--- src/rtl/seq_shift_unit.sv ---
// rtl/seq_shift_unit.sv - multi-step shift/rotate engine with start/busy/done handshake
module seq_shift_unit #(
  parameter int WIDTH = 8,
  parameter int CNT_W = 4
) (
  input  logic             clk,
  input  logic             rstn,
  input  logic             load,
  input  logic [WIDTH-1:0] din,
  input  logic             start,
  input  logic [2:0]       op,
  input  logic [CNT_W-1:0] count,
  input  logic             serial_in,
  input  logic             carry_in,
  input  logic             hold,
  output logic [WIDTH-1:0] out,
  output logic             carry_out,
  output logic             busy,
  output logic             done,
  output logic             zero
);

  typedef enum logic {S_IDLE, S_SHIFT} state_t;

  localparam logic [2:0] OP_LSL = 3'b000;
  localparam logic [2:0] OP_LSR = 3'b001;
  localparam logic [2:0] OP_ASR = 3'b010;
  localparam logic [2:0] OP_ROL = 3'b011;
  localparam logic [2:0] OP_ROR = 3'b100;
  localparam logic [2:0] OP_RCL = 3'b101;
  localparam logic [2:0] OP_RCR = 3'b110;
  localparam logic [2:0] OP_RSV = 3'b111;

  state_t           state_q, state_d;
  logic [WIDTH-1:0] out_q, out_d;
  logic             carry_q, carry_d;
  logic             done_q, done_d;
  logic [2:0]       op_q, op_d;
  logic [CNT_W-1:0] rem_q, rem_d;

  logic [WIDTH-1:0] step_out;
  logic             step_carry;

  // Result of one single-bit step of the latched operation.
  always_comb begin
    step_out   = out_q;
    step_carry = carry_q;
    case (op_q)
      OP_LSL: begin step_out = {out_q[WIDTH-2:0], serial_in};      step_carry = out_q[WIDTH-1]; end
      OP_LSR: begin step_out = {serial_in, out_q[WIDTH-1:1]};      step_carry = out_q[0];       end
      OP_ASR: begin step_out = {out_q[WIDTH-1], out_q[WIDTH-1:1]}; step_carry = out_q[0];       end
      OP_ROL: begin step_out = {out_q[WIDTH-2:0], out_q[WIDTH-1]}; step_carry = out_q[WIDTH-1]; end
      OP_ROR: begin step_out = {out_q[0], out_q[WIDTH-1:1]};       step_carry = out_q[0];       end
      OP_RCL: begin step_out = {out_q[WIDTH-2:0], carry_q};        step_carry = out_q[WIDTH-1]; end
      OP_RCR: begin step_out = {carry_q, out_q[WIDTH-1:1]};        step_carry = out_q[0];       end
      default: begin step_out = out_q;                              step_carry = carry_q;        end
    endcase
  end

  always_comb begin
    state_d = state_q;
    out_d   = out_q;
    carry_d = carry_q;
    done_d  = 1'b0;
    op_d    = op_q;
    rem_d   = rem_q;
    case (state_q)
      S_IDLE: begin
        if (load) begin
          out_d = din;
        end else if (start) begin
          op_d    = op;
          rem_d   = count;
          carry_d = carry_in;
          // Zero-count and reserved opcode complete immediately without stepping.
          if (count == '0 || op == OP_RSV) begin
            done_d = 1'b1;
          end else begin
            state_d = S_SHIFT;
          end
        end
      end
      S_SHIFT: begin
        if (!hold) begin
          out_d   = step_out;
          carry_d = step_carry;
          rem_d   = rem_q - CNT_W'(1);
          if (rem_q == CNT_W'(1)) begin
            state_d = S_IDLE;
            done_d  = 1'b1;
          end
        end
      end
      default: state_d = S_IDLE;
    endcase
  end

  always_ff @(posedge clk) begin
    if (!rstn) begin
      state_q <= S_IDLE;
      out_q   <= '0;
      carry_q <= 1'b0;
      done_q  <= 1'b0;
      op_q    <= '0;
      rem_q   <= '0;
    end else begin
      state_q <= state_d;
      out_q   <= out_d;
      carry_q <= carry_d;
      done_q  <= done_d;
      op_q    <= op_d;
      rem_q   <= rem_d;
    end
  end

  assign out       = out_q;
  assign carry_out = carry_q;
  assign busy      = (state_q == S_SHIFT);
  assign done      = done_q;
  assign zero      = (out_q == '0);

endmodule

--- config.mk ---
export PLATFORM = ihp-sg13g2
export DESIGN_NAME = seq_shift_unit
export DESIGN_NICKNAME = d
export VERILOG_FILES = /design/src/rtl/seq_shift_unit.sv
export SDC_FILE = /design/constraint.sdc
export NUM_CORES = 1
export LEC_CHECK = 0
export BUFFER_PORTS_ARGS = -buffer_cell sg13g2_buf_4
export CORE_MARGIN = 22
export CORE_UTILIZATION = 50
export DETAILED_ROUTE_END_ITERATION = 8
export PLACE_DENSITY = 0.78
export RECOVER_POWER = 25
export SLEW_MARGIN = 20
export SYNTH_ARGS = -nofsm -noshare
export SYNTH_HDL_FRONTEND = slang
export SYNTH_SLANG_ARGS = --single-unit
--- constraint.sdc ---
create_clock -name clk -period 1.1 [get_ports clk]
set_clock_uncertainty 0.2 [all_clocks]
set_input_delay 0.11 -clock clk [delete_from_list [all_inputs] [get_ports clk]]
set_output_delay 0.11 -clock clk [all_outputs]
set_load 0.05 [all_outputs]
=== After elaboration in Yosys (flattened, before gate mapping) ===
Cells that the tools add are included.

* Logic and storage cells: 62
* Bits of input ports: 22
* Output and inout bits: 12
* Register bits after elaboration: 18

* Bitwise operators: 2
* Reduce and logical (&&, ||, !) cells: 11
* Multiplexer cells: 25
* Equality and inequality tests: 16
* Add/subtract/negate cells: 1

{| class="wikitable"
|+ Operators by type and width
! operator !! number
|-
| one-hot mux 8 bit (7 select lines) || 1
|-
| 2-to-1 mux 8 bit || 2
|-
| one-hot mux 8 bit (2 select lines) || 1
|-
| 2-to-1 mux 1 bit || 13
|-
| equality test 3 bit, second input constant || 4
|-
| 2-to-1 mux 4 bit || 3
|-
| != test 2 bit, second input constant || 5
|-
| AND reduction 3 bit || 3
|-
| zero test 8 bit || 1
|-
| != test 8 x 1 -> 1 bit, second input constant || 1
|-
| one-hot mux 1 bit (2 select lines) || 4
|-
| one-hot mux 4 bit (2 select lines) || 1
|-
| AND reduction 4 bit || 2
|-
| != test 7 x 1 -> 1 bit, second input constant || 1
|-
| equality test 3 x 2 -> 1 bit, second input constant || 2
|-
| equality test 4 x 1 -> 1 bit, second input constant || 1
|-
| zero test 4 bit || 1
|-
| OR reduction 4 bit || 1
|-
| subtractor 4 x 1 -> 4 bit, second input constant || 1
|-
| equality test 3 x 1 -> 1 bit, second input constant || 1
|-
| zero test 3 bit || 1
|-
| != test 3 bit, second input constant || 1
|-
| OR reduction 3 bit || 1
|-
| inverter 1 bit || 2
|-
| logical OR 1 bit || 1
|}

=== Longest topological paths before layout ===
Gate-level depths: netlist of the first run.

* Word-level depth: 6
* Gate-level depth with buffers: 5
* Mapped depth without buffers: 4

=== Least setup slack after synthesis of the first run ===
No wires, ideal clock.

* Path kind: register to register
* Start point: reg state_q (netlist: busy)
* End point: reg out_q[0] (netlist: out[0])
* Clock period less this slack: 1.272 ns
* Data arrival time: 0.949 ns
* Setup time: 0.122 ns
* Path buffers: 1
* Path slack: -0.172 ns
* Stages on the path, launching flop included: 6
* Data required time: 0.778 ns
* Path through: dfrbpq_1 > and4_2 > or3_1 > buf_2 > nand3_1 > nand3_1

* Cells in the longest elaborated chain, start to end: 3
* Elaborated cells between the ends (all ways): 6
* Classes of those cells: eq/ne: 3; mux: 1; bitwise: 1; reduce/logical: 1

{| class="wikitable"
|+ Ends and longest elaborated chain
! what !! line !! source
|-
| start: declaration || 34 || <nowiki>state_t state_q, state_d;</nowiki>
|-
| start signal: assignment || 107 || <nowiki>state_q <= state_d;</nowiki>
|-
| parallel branches: the longest is 3 deep, another holds != test 8 x 1 -> 1 bit || - ||
|-
| end signal: assignment || 108 || <nowiki>out_q <= out_d;</nowiki>
|-
| end: declaration || 35 || <nowiki>logic [WIDTH-1:0] out_q, out_d;</nowiki>
|}

Parallel ways; which one is timed is not known.
A chain may end at the register's enable or synchronous reset.

=== Final worst setup path of the first run ===
* Start point: reg op_q[1]
* End point: reg out_q[5] (netlist: out[5])

* Cells in the longest elaborated chain, start to end: 4
* Elaborated cells between the ends (all ways): 12
* Classes of those cells: eq/ne: 7; mux: 3; reduce/logical: 2

{| class="wikitable"
|+ Ends and longest elaborated chain
! what !! line !! source
|-
| start: declaration || 38 || <nowiki>logic [2:0] op_q, op_d;</nowiki>
|-
| start signal: assignment || 111 || <nowiki>op_q <= op_d;</nowiki>
|-
| equality test 3 bit (tied with other cells) || 48 || <nowiki>case (op_q)</nowiki>
|-
| one-hot mux 8 bit (7 select lines) || 48 ||
|-
| 2-to-1 mux 8 bit || 84 || <nowiki>if (!hold) begin</nowiki>
|-
| one-hot mux 8 bit (2 select lines) || 67 || <nowiki>case (state_q)</nowiki>
|}

Several ways; a longest one is shown, not always the timed one. The select of a mux whose other input is x is not followed.

==> results of run 1 <==
-- timing repair --
| action | CTS | global route |
|---|---|---|
| setup buffers | 12 | 8 |
| gates resized for setup | 16 | 13 |
| pin swaps | 8 | 10 |
| hold buffers | 13 | 1 |
| endpoints found under the hold margin | 14 | 1 |
| endpoints found under the setup margin | 15 | 18 |
-- sequential cells by signal, indices dropped and copies added (netlist names) --
signal     count
busy           1
out            8
done           1
rem_q          4
op_q           3
carry_out      1
-- final cells by class --
| class | instances | area share [%] |
|---|---|---|
| Clock buffer | 6 | 1.430 |
| Clock inverter | 2 | 0.2959 |
| Inverter | 7 | 1.085 |
| Multi-Input combinational cell | 130 | 38.31 |
| Sequential cell | 18 | 24.46 |
| Tie cell | 18 | 3.550 |
| Timing Repair Buffer | 92 | 30.87 |
-- power by group through the flow --
stage	logic [mW]	registers (mW)	clock network, mW
4_1_cts	0.485	0.990	0.271
5_1_grt	0.556	0.998	0.297
2_1_floorplan	0.199	1.05	0
6_report	0.519	0.993	0.268
3_3_place_gp	0.392	1.01	0
3_5_place_dp	0.403	1.01	0
-- cells in the final DEF, fill, tap and decap left out, types with 9 or more instances in the layout --
| cell type | n |
|---|---|
| buf_4 | 30 |
| buf_1 | 29 |
| o21ai_1 | 23 |
| buf_2 | 19 |
| tiehi | 18 |
| nor2_1 | 15 |
| dlygate4sd3_1 | 14 |
| mux2_1 | 12 |
| nand3_1 | 12 |
| nand2_1 | 10 |
| dfrbpq_2 | 10 |
| a21oi_1 | 9 |
-- worst max-delay path, delay by kind of cell, from the launching register on --
family / cells / cell delay (ns)
buf+inv: 2 / 0.20
flops: 1 / 0.22
simple gates: 1 / 0.08
xor+xnor: 1 / 0.12
mux: 1 / 0.16
compound gates: 1 / 0.09
-- cells by family after synthesis --
group	Yosys count	share of synthesized area [%]
AND/OR/NAND/NOR	74	29.25
AO/OA/AOI/OAI	42	17.44
flip-flops	18	37.02
buffers and inverters	15	5.636
multiplexers	12	9.140
XOR/XNOR	2	1.219
other	1	0.3047
-- routing by layer --
| metal | GRT usage [%] | vias up | part of all wire, % |
|---|---|---|---|
| Metal4 | 0.3861 | 0 | 12 |
| Metal2 | 21.70 | 748 | 52 |
| Metal5 | 0 | - | 0 |
| Metal3 | 9.569 | 113 | 36 |
| Metal1 | - | 801 | - |
-- final timing paths --
kind | startpoint | end | slack, ns
setup / recovery | op_q[1]$_SDFFE_PN0P_ | out[5]$_SDFFE_PN0P_ | -0.11
hold / removal | din[7] | out[7]$_SDFFE_PN0P_ | 0.01
setup reg to reg | op_q[1]$_SDFFE_PN0P_ | out[5]$_SDFFE_PN0P_ | -0.11
hold reg to reg | rem_q[3]$_SDFFE_PN0P_ | rem_q[3]$_SDFFE_PN0P_ | 0.14
-- stage by stage --
step / setup slack [ns] / hold slack, ns / instance area (sq um)
after floorplan: -0.02484 / 0.01576 / 2515
after global placement: -0.06490 / 0.08002 / 3099
after detailed placement: -0.1133 / 0.08093 / 3099
after CTS: -0.05460 / 0.006054 / 3540
after global routing: -0.1623 / 0.003582 / 3680
final: -0.1123 / 0.01468 / 3680
==> results_dict.tcl, run 1 <==
set metrics [dict create \
    synth_top_cell_area_share_pct 37.02 \
    drive_above_1_share_pct 28.94 \
    gp_congestion 0.5358 \
    synth_ff_type "dfrbpq_1" \
    critPathCaptureType "register" \
    path_class "register to register" \
    arrival_ns 1.07 \
    fillers 211 \
    finalSetupViolCount 15 \
    fp-row-count 18 \
    cts_max_level 2 \
    rsz0062_at_grt "yes" \
    core-area_sq_um 4670 \
    p_leak_nw 91.87 \
    hold_path.class "primary input to register" \
    drt_wl_total_um 6632 \
    max_stage_delay_ns 0.22 \
    initial_core_util_pct 51.01 \
    clkPwrFrac_pct 15.1 \
    grt_pass1_vias 1579 \
    crit_fanout 6 \
    synth.lib_cells_used.distinct 29 \
    violations "negative setup slack" \
    hold_viol 0 \
    fin_nets 294 \
    clk_path_buf_depth 2 \
    yosysSeqAreaShare_pct 37.02 \
    drc 0 \
    path_cells "buf_1 > nor2_2 > xnor2_1 > buf_8 > mux2_1 > o21ai_1" \
    dp_cells 231 \
    grt_start_max_net_pins 9 \
    cts_tree "built" \
    dr_wl_metal3_um 2407 \
    fin_cells 273 \
    max_freq_mhz 824.9 \
    ys_seq_elements 18 \
    r2r_cells 6 \
    synth_most_common_cell "o21ai_1" \
    tns_ns -0.9709 \
    swShare_pct 25.77 \
    grt_remaining_overflow 0 \
    cap_violations 0 \
    grt_pass1_wl_um 10230 \
    syn_area_per_cell_sq_um 14.53 \
    status "complete, but fails checks" \
    hpwl_um 4668 \
    p_seq_share_pct 55.8 \
    vias 1662 \
    cts_buffers 5 \
    ys_top_cells_by_area "dfrbpq_1 37%, mux2_1 9.1%, o21ai_1 8.8%, nor2_1 4.6%, nand3_1 4.6%" \
    grt_usage_pct 7.486 \
    maxSlewHeadroom_pct 90.63 \
    synth_largest_area_cell "dfrbpq_1" \
    maxSlewViolCount 0 \
    drt_first_pass_iters 4 \
    port_buffers 33 \
    worst_pin_slew_ns 0.2349 \
    setup_slack_ns -0.1123 \
    drtAntennaViolNets 0 \
    yosysWarningCount 1 \
    antenna_found_initial 0 \
    post_drt_wl_per_cell_um 24.29 \
    clk_pin_slew_ns 0.07 \
    die_w_um 113.0 \
    p_total_mw 1.780 \
    crit_slowest_cell "dfrbpq_2" \
    finish.utilization_pct 78.79 \
    areaGrowthSynthToFinish_pct 54.46 \
    clkLatencyLatePin_ns 0.20 \
    seq_area_sq_um 899.9 \
    drt-vias-per-instance 6.088 \
    cellPowerDensity_nw_per_um2 483.8 \
    start_kind "register" \
    power.internal_mw 1.321 \
    cts.sinks 18 \
    peakVddDrop_uv 6059 \
    synthCells 164 \
    worstPathRequired_ns 0.96 \
    layout_min_cycle_time_ns 1.212 \
    die_h_um 113.0 \
    drv_fanout 0 \
    die-area_sq_um 12770 \
    dr_wl_metal4_um 770 \
    multiInputGateArea_sq_um 1410 \
    netlist_top_cells_count "23 x o21ai_1, 18 x dfrbpq_1, 15 x nor2_1" \
    antenna_cells 0 \
    p_comb_share_pct 29.1 \
    ios 34 \
    fin_crit_sh_pct 110.2 \
    drtIter0Drc 175 \
    syn-cell-area_sq_um 2382 \
    cts_root_buf "buf_2" \
    switching_power_mw 0.4587 \
    min_delay_path_depth 5 \
    metal2_length_um 3454 \
    taps 0 \
]
Note: power is estimated with default switching activity, not from simulation.
==> run 2: changes to the inputs <==
- ABC_AREA: unset -> 1
- CORE_MARGIN: 22 -> 18
- CORE_UTILIZATION: 50 -> 49
- PLACE_DENSITY: 0.78 -> 0.77
==> results_dict.tcl, run 2 <==
set metrics [dict create \
    synth_largest_area_cell "dfrbpq_1" \
    cts_root_buf "buf_2" \
    r2r_cells 8 \
    drive_above_1_share_pct 33.56 \
    fp-row-count 17 \
    ios 34 \
    syn-cell-area_sq_um 2261 \
    arrival_ns 1.12 \
    critPathCaptureType "register" \
    fin_crit_sh_pct 113.2 \
    hold_path.class "primary input to register" \
    synth_compound_area_share_pct 23.67 \
    cap_violations 0 \
    maxSlewViolCount 0 \
    syn_area_per_cell_sq_um 12.92 \
    antenna_found_initial 0 \
    p_total_mw 1.830 \
    hold_path.startpoint "load" \
    synthSimpleGateAreaFrac_pct 26.49 \
    p_comb_share_pct 31.0 \
    p_seq_share_pct 54.3 \
    drv_fanout 0 \
    drt_first_pass_iters 4 \
    clk_pin_slew_ns 0.07 \
    crit_fanout 6 \
    initial_core_util_pct 51.98 \
    worst_pin_slew_ns 0.2212 \
    synthMuxAreaShare_pct 0 \
    synth-xor-area-share_pct 0.6421 \
    drtAntennaViolNets 0 \
    grt_start_max_net_pins 9 \
    yosysSeqAreaShare_pct 39.01 \
    clkLatencyLatePin_ns 0.21 \
    rsz0062_at_grt "yes" \
    core-area_sq_um 4349 \
    layout_min_cycle_time_ns 1.245 \
    largest_reg_flops 8 \
    cts.sinks 18 \
    yosysWarningCount 1 \
    ys_top_cells_by_area "dfrbpq_1 39%, a21oi_1 13%, nand3_1 8.0%, o21ai_1 7.2%, nand2_1 6.7%" \
    grt_pass1_wl_um 9396 \
    gp_congestion 0.4892 \
    min_to "op_q[1]$_SDFFE_PN0P_" \
    synth_comb_area_leader "simple AND/OR/NAND/NOR gates" \
    status "complete, but fails checks" \
    cellPowerDensity_nw_per_um2 495.3 \
    ys_seq_elements 18 \
    hold_viol 0 \
    layout_common_cells "36 x buf_1, 34 x buf_4, 28 x a21oi_1" \
    synth_top_cell_area_share_pct 39.01 \
    start_kind "register" \
    clk_path_buf_depth 2 \
    dpl-instance-area_sq_um 3030 \
    die-area_sq_um 10800 \
    cts_max_level 2 \
    synth_most_common_cell "a21oi_1" \
    fin_nets 317 \
    max_freq_mhz 803.2 \
    hpwl_um 4273 \
    drc 0 \
    drtIter0Drc 164 \
    worstReg2RegStart "busy$_SDFF_PN0_" \
    setup_slack_ns -0.1451 \
    swShare_pct 28.44 \
    min_delay_path_depth 5 \
    areaGrowthSynthToFinish_pct 63.48 \
    vias 1697 \
    grt_usage_pct 7.981 \
    die_h_um 103.9 \
    taps 0 \
    synth.lib_cells_used.distinct 27 \
    p_leak_nw 79.82 \
    switching_power_mw 0.5205 \
    cts_tree "built" \
    grt_pass1_vias 1533 \
    grt_remaining_overflow 0 \
    post_drt_wl_per_cell_um 22.52 \
    die_w_um 103.9 \
    violations "negative setup slack" \
    clkPwrFrac_pct 14.7 \
    path_class "register to register" \
    synth_ff_type "dfrbpq_1" \
    cts_buffers 5 \
    worstPathRequired_ns 0.97 \
    drt-vias-per-instance 5.753 \
    synthCells 175 \
    layout_commonest_cell "buf_1" \
    power.internal_mw 1.310 \
    r2r-end "carry_out$_SDFFE_PN0P_" \
    antenna_cells 0 \
    ff2ff_setup_slack_ns -0.15 \
    maxSlewHeadroom_pct 91.18 \
    peakVddDrop_uv 9706 \
    drt_wl_total_um 6643 \
    port_buffers 33 \
    fillers 147 \
    fin_area_sq_um 3696 \
    netlist_top_cells_count "32 x a21oi_1, 21 x nand2_1, 20 x inv_1, 20 x nand3_1" \
    finalSetupViolCount 18 \
]
==> run 2: per-layer routing <==
metal / wire length, um / vias up / track usage [%]
Metal5: 11 / - / 0
Metal1: - / 830 / -
Metal3: 2570 / 119 / 11.75
Metal2: 3353 / 746 / 21.05
Metal4: 707 / 2 / 0.4074
==> run 2: metrics by stage <==
step | hold WS (ns) | util (%) | instances | setup WS [ns] | TNS, ns
after floorplan | -0.002925 | - | 192 | -0.04415 | -0.2098
after global placement | 0.09789 | 69.67 | 245 | -0.03988 | -0.1854
after detailed placement | 0.1033 | 69.67 | 245 | -0.06746 | -0.3428
after CTS | -0.1197 | 78.77 | 274 | -0.04425 | -0.2970
after global routing | 0.02132 | 84.98 | 295 | -0.2076 | -2.219
final | 0.04494 | 84.98 | 295 | -0.1451 | -1.208
==> run 2: kinds of logic (layout without fill, tap and decap cells) <==
kind of cell	after synthesis	in the layout
buffers and inverters	30	133
DFF	18	18
xor gates and xnor gates	1	1
AOI/OAI and AO/OA	56	56
other	1	18
and+or+nand+nor	69	69
==> run 2: power groups by stage <==
stage	logic (mW)	registers, mW	clock network [mW]
floorplan	0.205	1.05	0
CTS	0.499	0.989	0.266
detailed placement	0.430	1.00	0
finish	0.568	0.994	0.268
global placement	0.418	0.998	0
global route	0.614	0.996	0.303
==> run 2: repair_timing <==
| action | in CTS | in global routing |
|---|---|---|
| resized for setup | 23 | 20 |
| hold buffers | 12 | 7 |
| setup buffers | 10 | 14 |
| endpoints found under the setup margin | 14 | 19 |
| pin swaps | 7 | 10 |
| endpoints found under the hold margin | 18 | 8 |
==> run 2: worst max-delay path: stages (launching register included) <==
cell,delay [ns]
dfrbpq_2,0.24
buf_1,0.10
buf_4,0.09
nor3_2,0.12
nor2_2,0.06
inv_2,0.05
nand2_2,0.05
a21o_1,0.11
a21oi_1,0.09
==> run 2: cell type report <==
type                       count  area [sq um]  area share [%]
sequential                    18         903.6           24.45
multi-input combinational    126          1196           32.35
inverter                      25         192.3           5.204
tie                           18         130.6           3.535
clock inverter                 2         10.89          0.2946
clock buffer                   5         45.36           1.227
timing repair buffer         101          1217           32.94
==> run 2: worst max-delay path by stage <==
| stage | from | to | slack (ns) | cells after the start |
|---|---|---|---|---|
| final | busy$_SDFF_PN0_ | carry_out$_SDFFE_PN0P_ | -0.15 | 8 |
| after detailed placement | busy$_SDFF_PN0_ | carry_out$_SDFFE_PN0P_ | -0.07 | 7 |
| after global placement | busy$_SDFF_PN0_ | carry_out$_SDFFE_PN0P_ | -0.04 | 7 |
| after CTS | busy$_SDFF_PN0_ | out[0]$_SDFFE_PN0P_ | -0.04 | 9 |
| after global routing | busy$_SDFF_PN0_ | carry_out$_SDFFE_PN0P_ | -0.21 | 8 |
| after floorplan | busy$_SDFF_PN0_ | out[0]$_SDFFE_PN0P_ | -0.04 | 8 |
==> run 3: changes to the inputs <==
- SKIP_LAST_GASP: unset -> 1
==> results_dict.tcl, run 3 (synthesis gave the netlist of run 2 again) <==
set metrics [dict create \
    status "complete, but fails checks" \
    violations "negative setup slack" \
    maxSlewViolCount 0 \
    clk_path_buf_depth 2 \
    grt_remaining_overflow 0 \
    die_h_um 103.9 \
    die-area_sq_um 10800 \
    clk_pin_slew_ns 0.07 \
    fp-row-count 17 \
    swShare_pct 28.36 \
    arrival_ns 1.12 \
    power.internal_mw 1.310 \
    clkLatencyLatePin_ns 0.20 \
    worst_pin_slew_ns 0.2212 \
    hpwl_um 4273 \
    cts_max_level 2 \
    tns_ns -1.277 \
    cts_root_buf "buf_2" \
    cap_violations 0 \
    layout_commonest_cell "buf_1" \
    worstPathRequired_ns 0.97 \
    initial_core_util_pct 51.98 \
    p_leak_nw 79.82 \
    areaGrowthSynthToFinish_pct 63.48 \
    drt_first_pass_iters 4 \
    path_cells "buf_1 > buf_4 > nor3_2 > nor2_2 > inv_2 > nand2_2 > a21o_1 > a21oi_1" \
    layout_common_cells "36 x buf_1, 34 x buf_4, 28 x a21oi_1" \
    cts_tree "built" \
    ios 34 \
    antenna_found_initial 0 \
    clkPwrFrac_pct 14.5 \
    drt_wl_total_um 6655 \
    drc 0 \
    p_comb_share_pct 31.1 \
    cellPowerDensity_nw_per_um2 494.7 \
    layout_min_cycle_time_ns 1.257 \
    rsz0062_at_grt "yes" \
    crit_fanout 6 \
    drive_above_1_share_pct 33.56 \
    post_drt_wl_per_cell_um 22.56 \
    dpl-instance-area_sq_um 3030 \
    cts.sinks 18 \
    max_stage_delay_ns 0.24 \
    hold_path.class "primary input to register" \
    cts_buffers 5 \
    fin_nets 317 \
    finish.utilization_pct 84.98 \
    switching_power_mw 0.5185 \
    max_freq_mhz 795.8 \
    grt_start_max_net_pins 9 \
    gp_congestion 0.4892 \
    grt_pass1_wl_um 9352 \
    hold_viol 0 \
    port_buffers 33 \
    finalSetupViolCount 18 \
    drv_fanout 0 \
    grt_pass1_vias 1530 \
    setup_slack_ns -0.1566 \
    p_seq_share_pct 54.3 \
    path_class "register to register" \
    grt_usage_pct 7.952 \
    antenna_cells 0 \
    whs_ns 0.04883 \
    core-area_sq_um 4349 \
    largest_reg_flops 8 \
    fin_crit_sh_pct 114.2 \
    maxSlewHeadroom_pct 91.18 \
    drt-vias-per-instance 5.763 \
    critPathCaptureType "register" \
    drtAntennaViolNets 0 \
    p_total_mw 1.828 \
    crit_slowest_cell "dfrbpq_2" \
    peakVddDrop_uv 9712 \
    start_kind "register" \
    drtIter0Drc 130 \
    vias 1700 \
    taps 0 \
    fin_area_sq_um 3696 \
    die_w_um 103.9 \
]
run 3: cell counts in the layout (fill, tap and decap cells not counted):
Identical to the previous run, type by type.
run 3: timing repair:
action | CTS | global route
hold buffers | 12 | 7
pin swaps | 7 | 10
resized for setup | 22 | 21
endpoints found under the setup margin | 14 | 19
endpoints found under the hold margin | 18 | 8
setup buffers | 10 | 14
run 3: final cells by class:
class | instances | area (sq um)
timing repair buffer | 101 | 1217
tie | 18 | 130.6
multi-input combinational | 126 | 1196
fill | 147 | 653.2
clock buffer | 5 | 45.36
inverter | 25 | 192.3
clock inverter | 2 | 10.89
sequential | 18 | 903.6
run 3: power by group through the flow:
stage	combinational, mW	sequential, mW	clock [mW]
2_1_floorplan	0.205	1.05	0
3_3_place_gp	0.418	0.998	0
3_5_place_dp	0.430	1.00	0
4_1_cts	0.498	0.989	0.266
5_1_grt	0.615	0.996	0.303
6_report	0.569	0.994	0.266
run 3: worst max-delay path: cells and delay by family, from the launching register on:
kind / cells / cell delay, ns
buffers and inverters: 3 / 0.24
AOI/OAI and AO/OA: 2 / 0.21
and+or+nand+nor: 3 / 0.23
DFF: 1 / 0.24
run 3: per-stage QoR:
stage                     setup slack (ns)  instances
final                              -0.1566        295
after global routing               -0.2076        295
after CTS                         -0.04425        274
after detailed placement          -0.06746        245
after floorplan                   -0.04415        192
after global placement            -0.03988        245
run 3: worst paths after layout:
| check | start | endpoint | slack (ns) | cells past startpoint |
|---|---|---|---|---|
| worst max-delay path | busy$_SDFF_PN0_ | carry_out$_SDFFE_PN0P_ | -0.16 | 8 |
| worst min register to register | op_q[2]$_SDFFE_PN0P_ | op_q[2]$_SDFFE_PN0P_ | 0.14 | 2 |
| worst min-delay path | load | op_q[1]$_SDFFE_PN0P_ | 0.05 | 5 |
| worst max register to register | busy$_SDFF_PN0_ | carry_out$_SDFFE_PN0P_ | -0.16 | 8 |
run 3: metal layers:
metal / GRT usage, % / wire length (um) / vias to the layer above / share of wire (%)
Metal5: 0 / 18 / - / 0.27
Metal4: 0.4074 / 699 / 2 / 11
Metal3: 11.75 / 2554 / 125 / 38
Metal2: 20.91 / 3383 / 741 / 51
Metal1: - / - / 832 / -
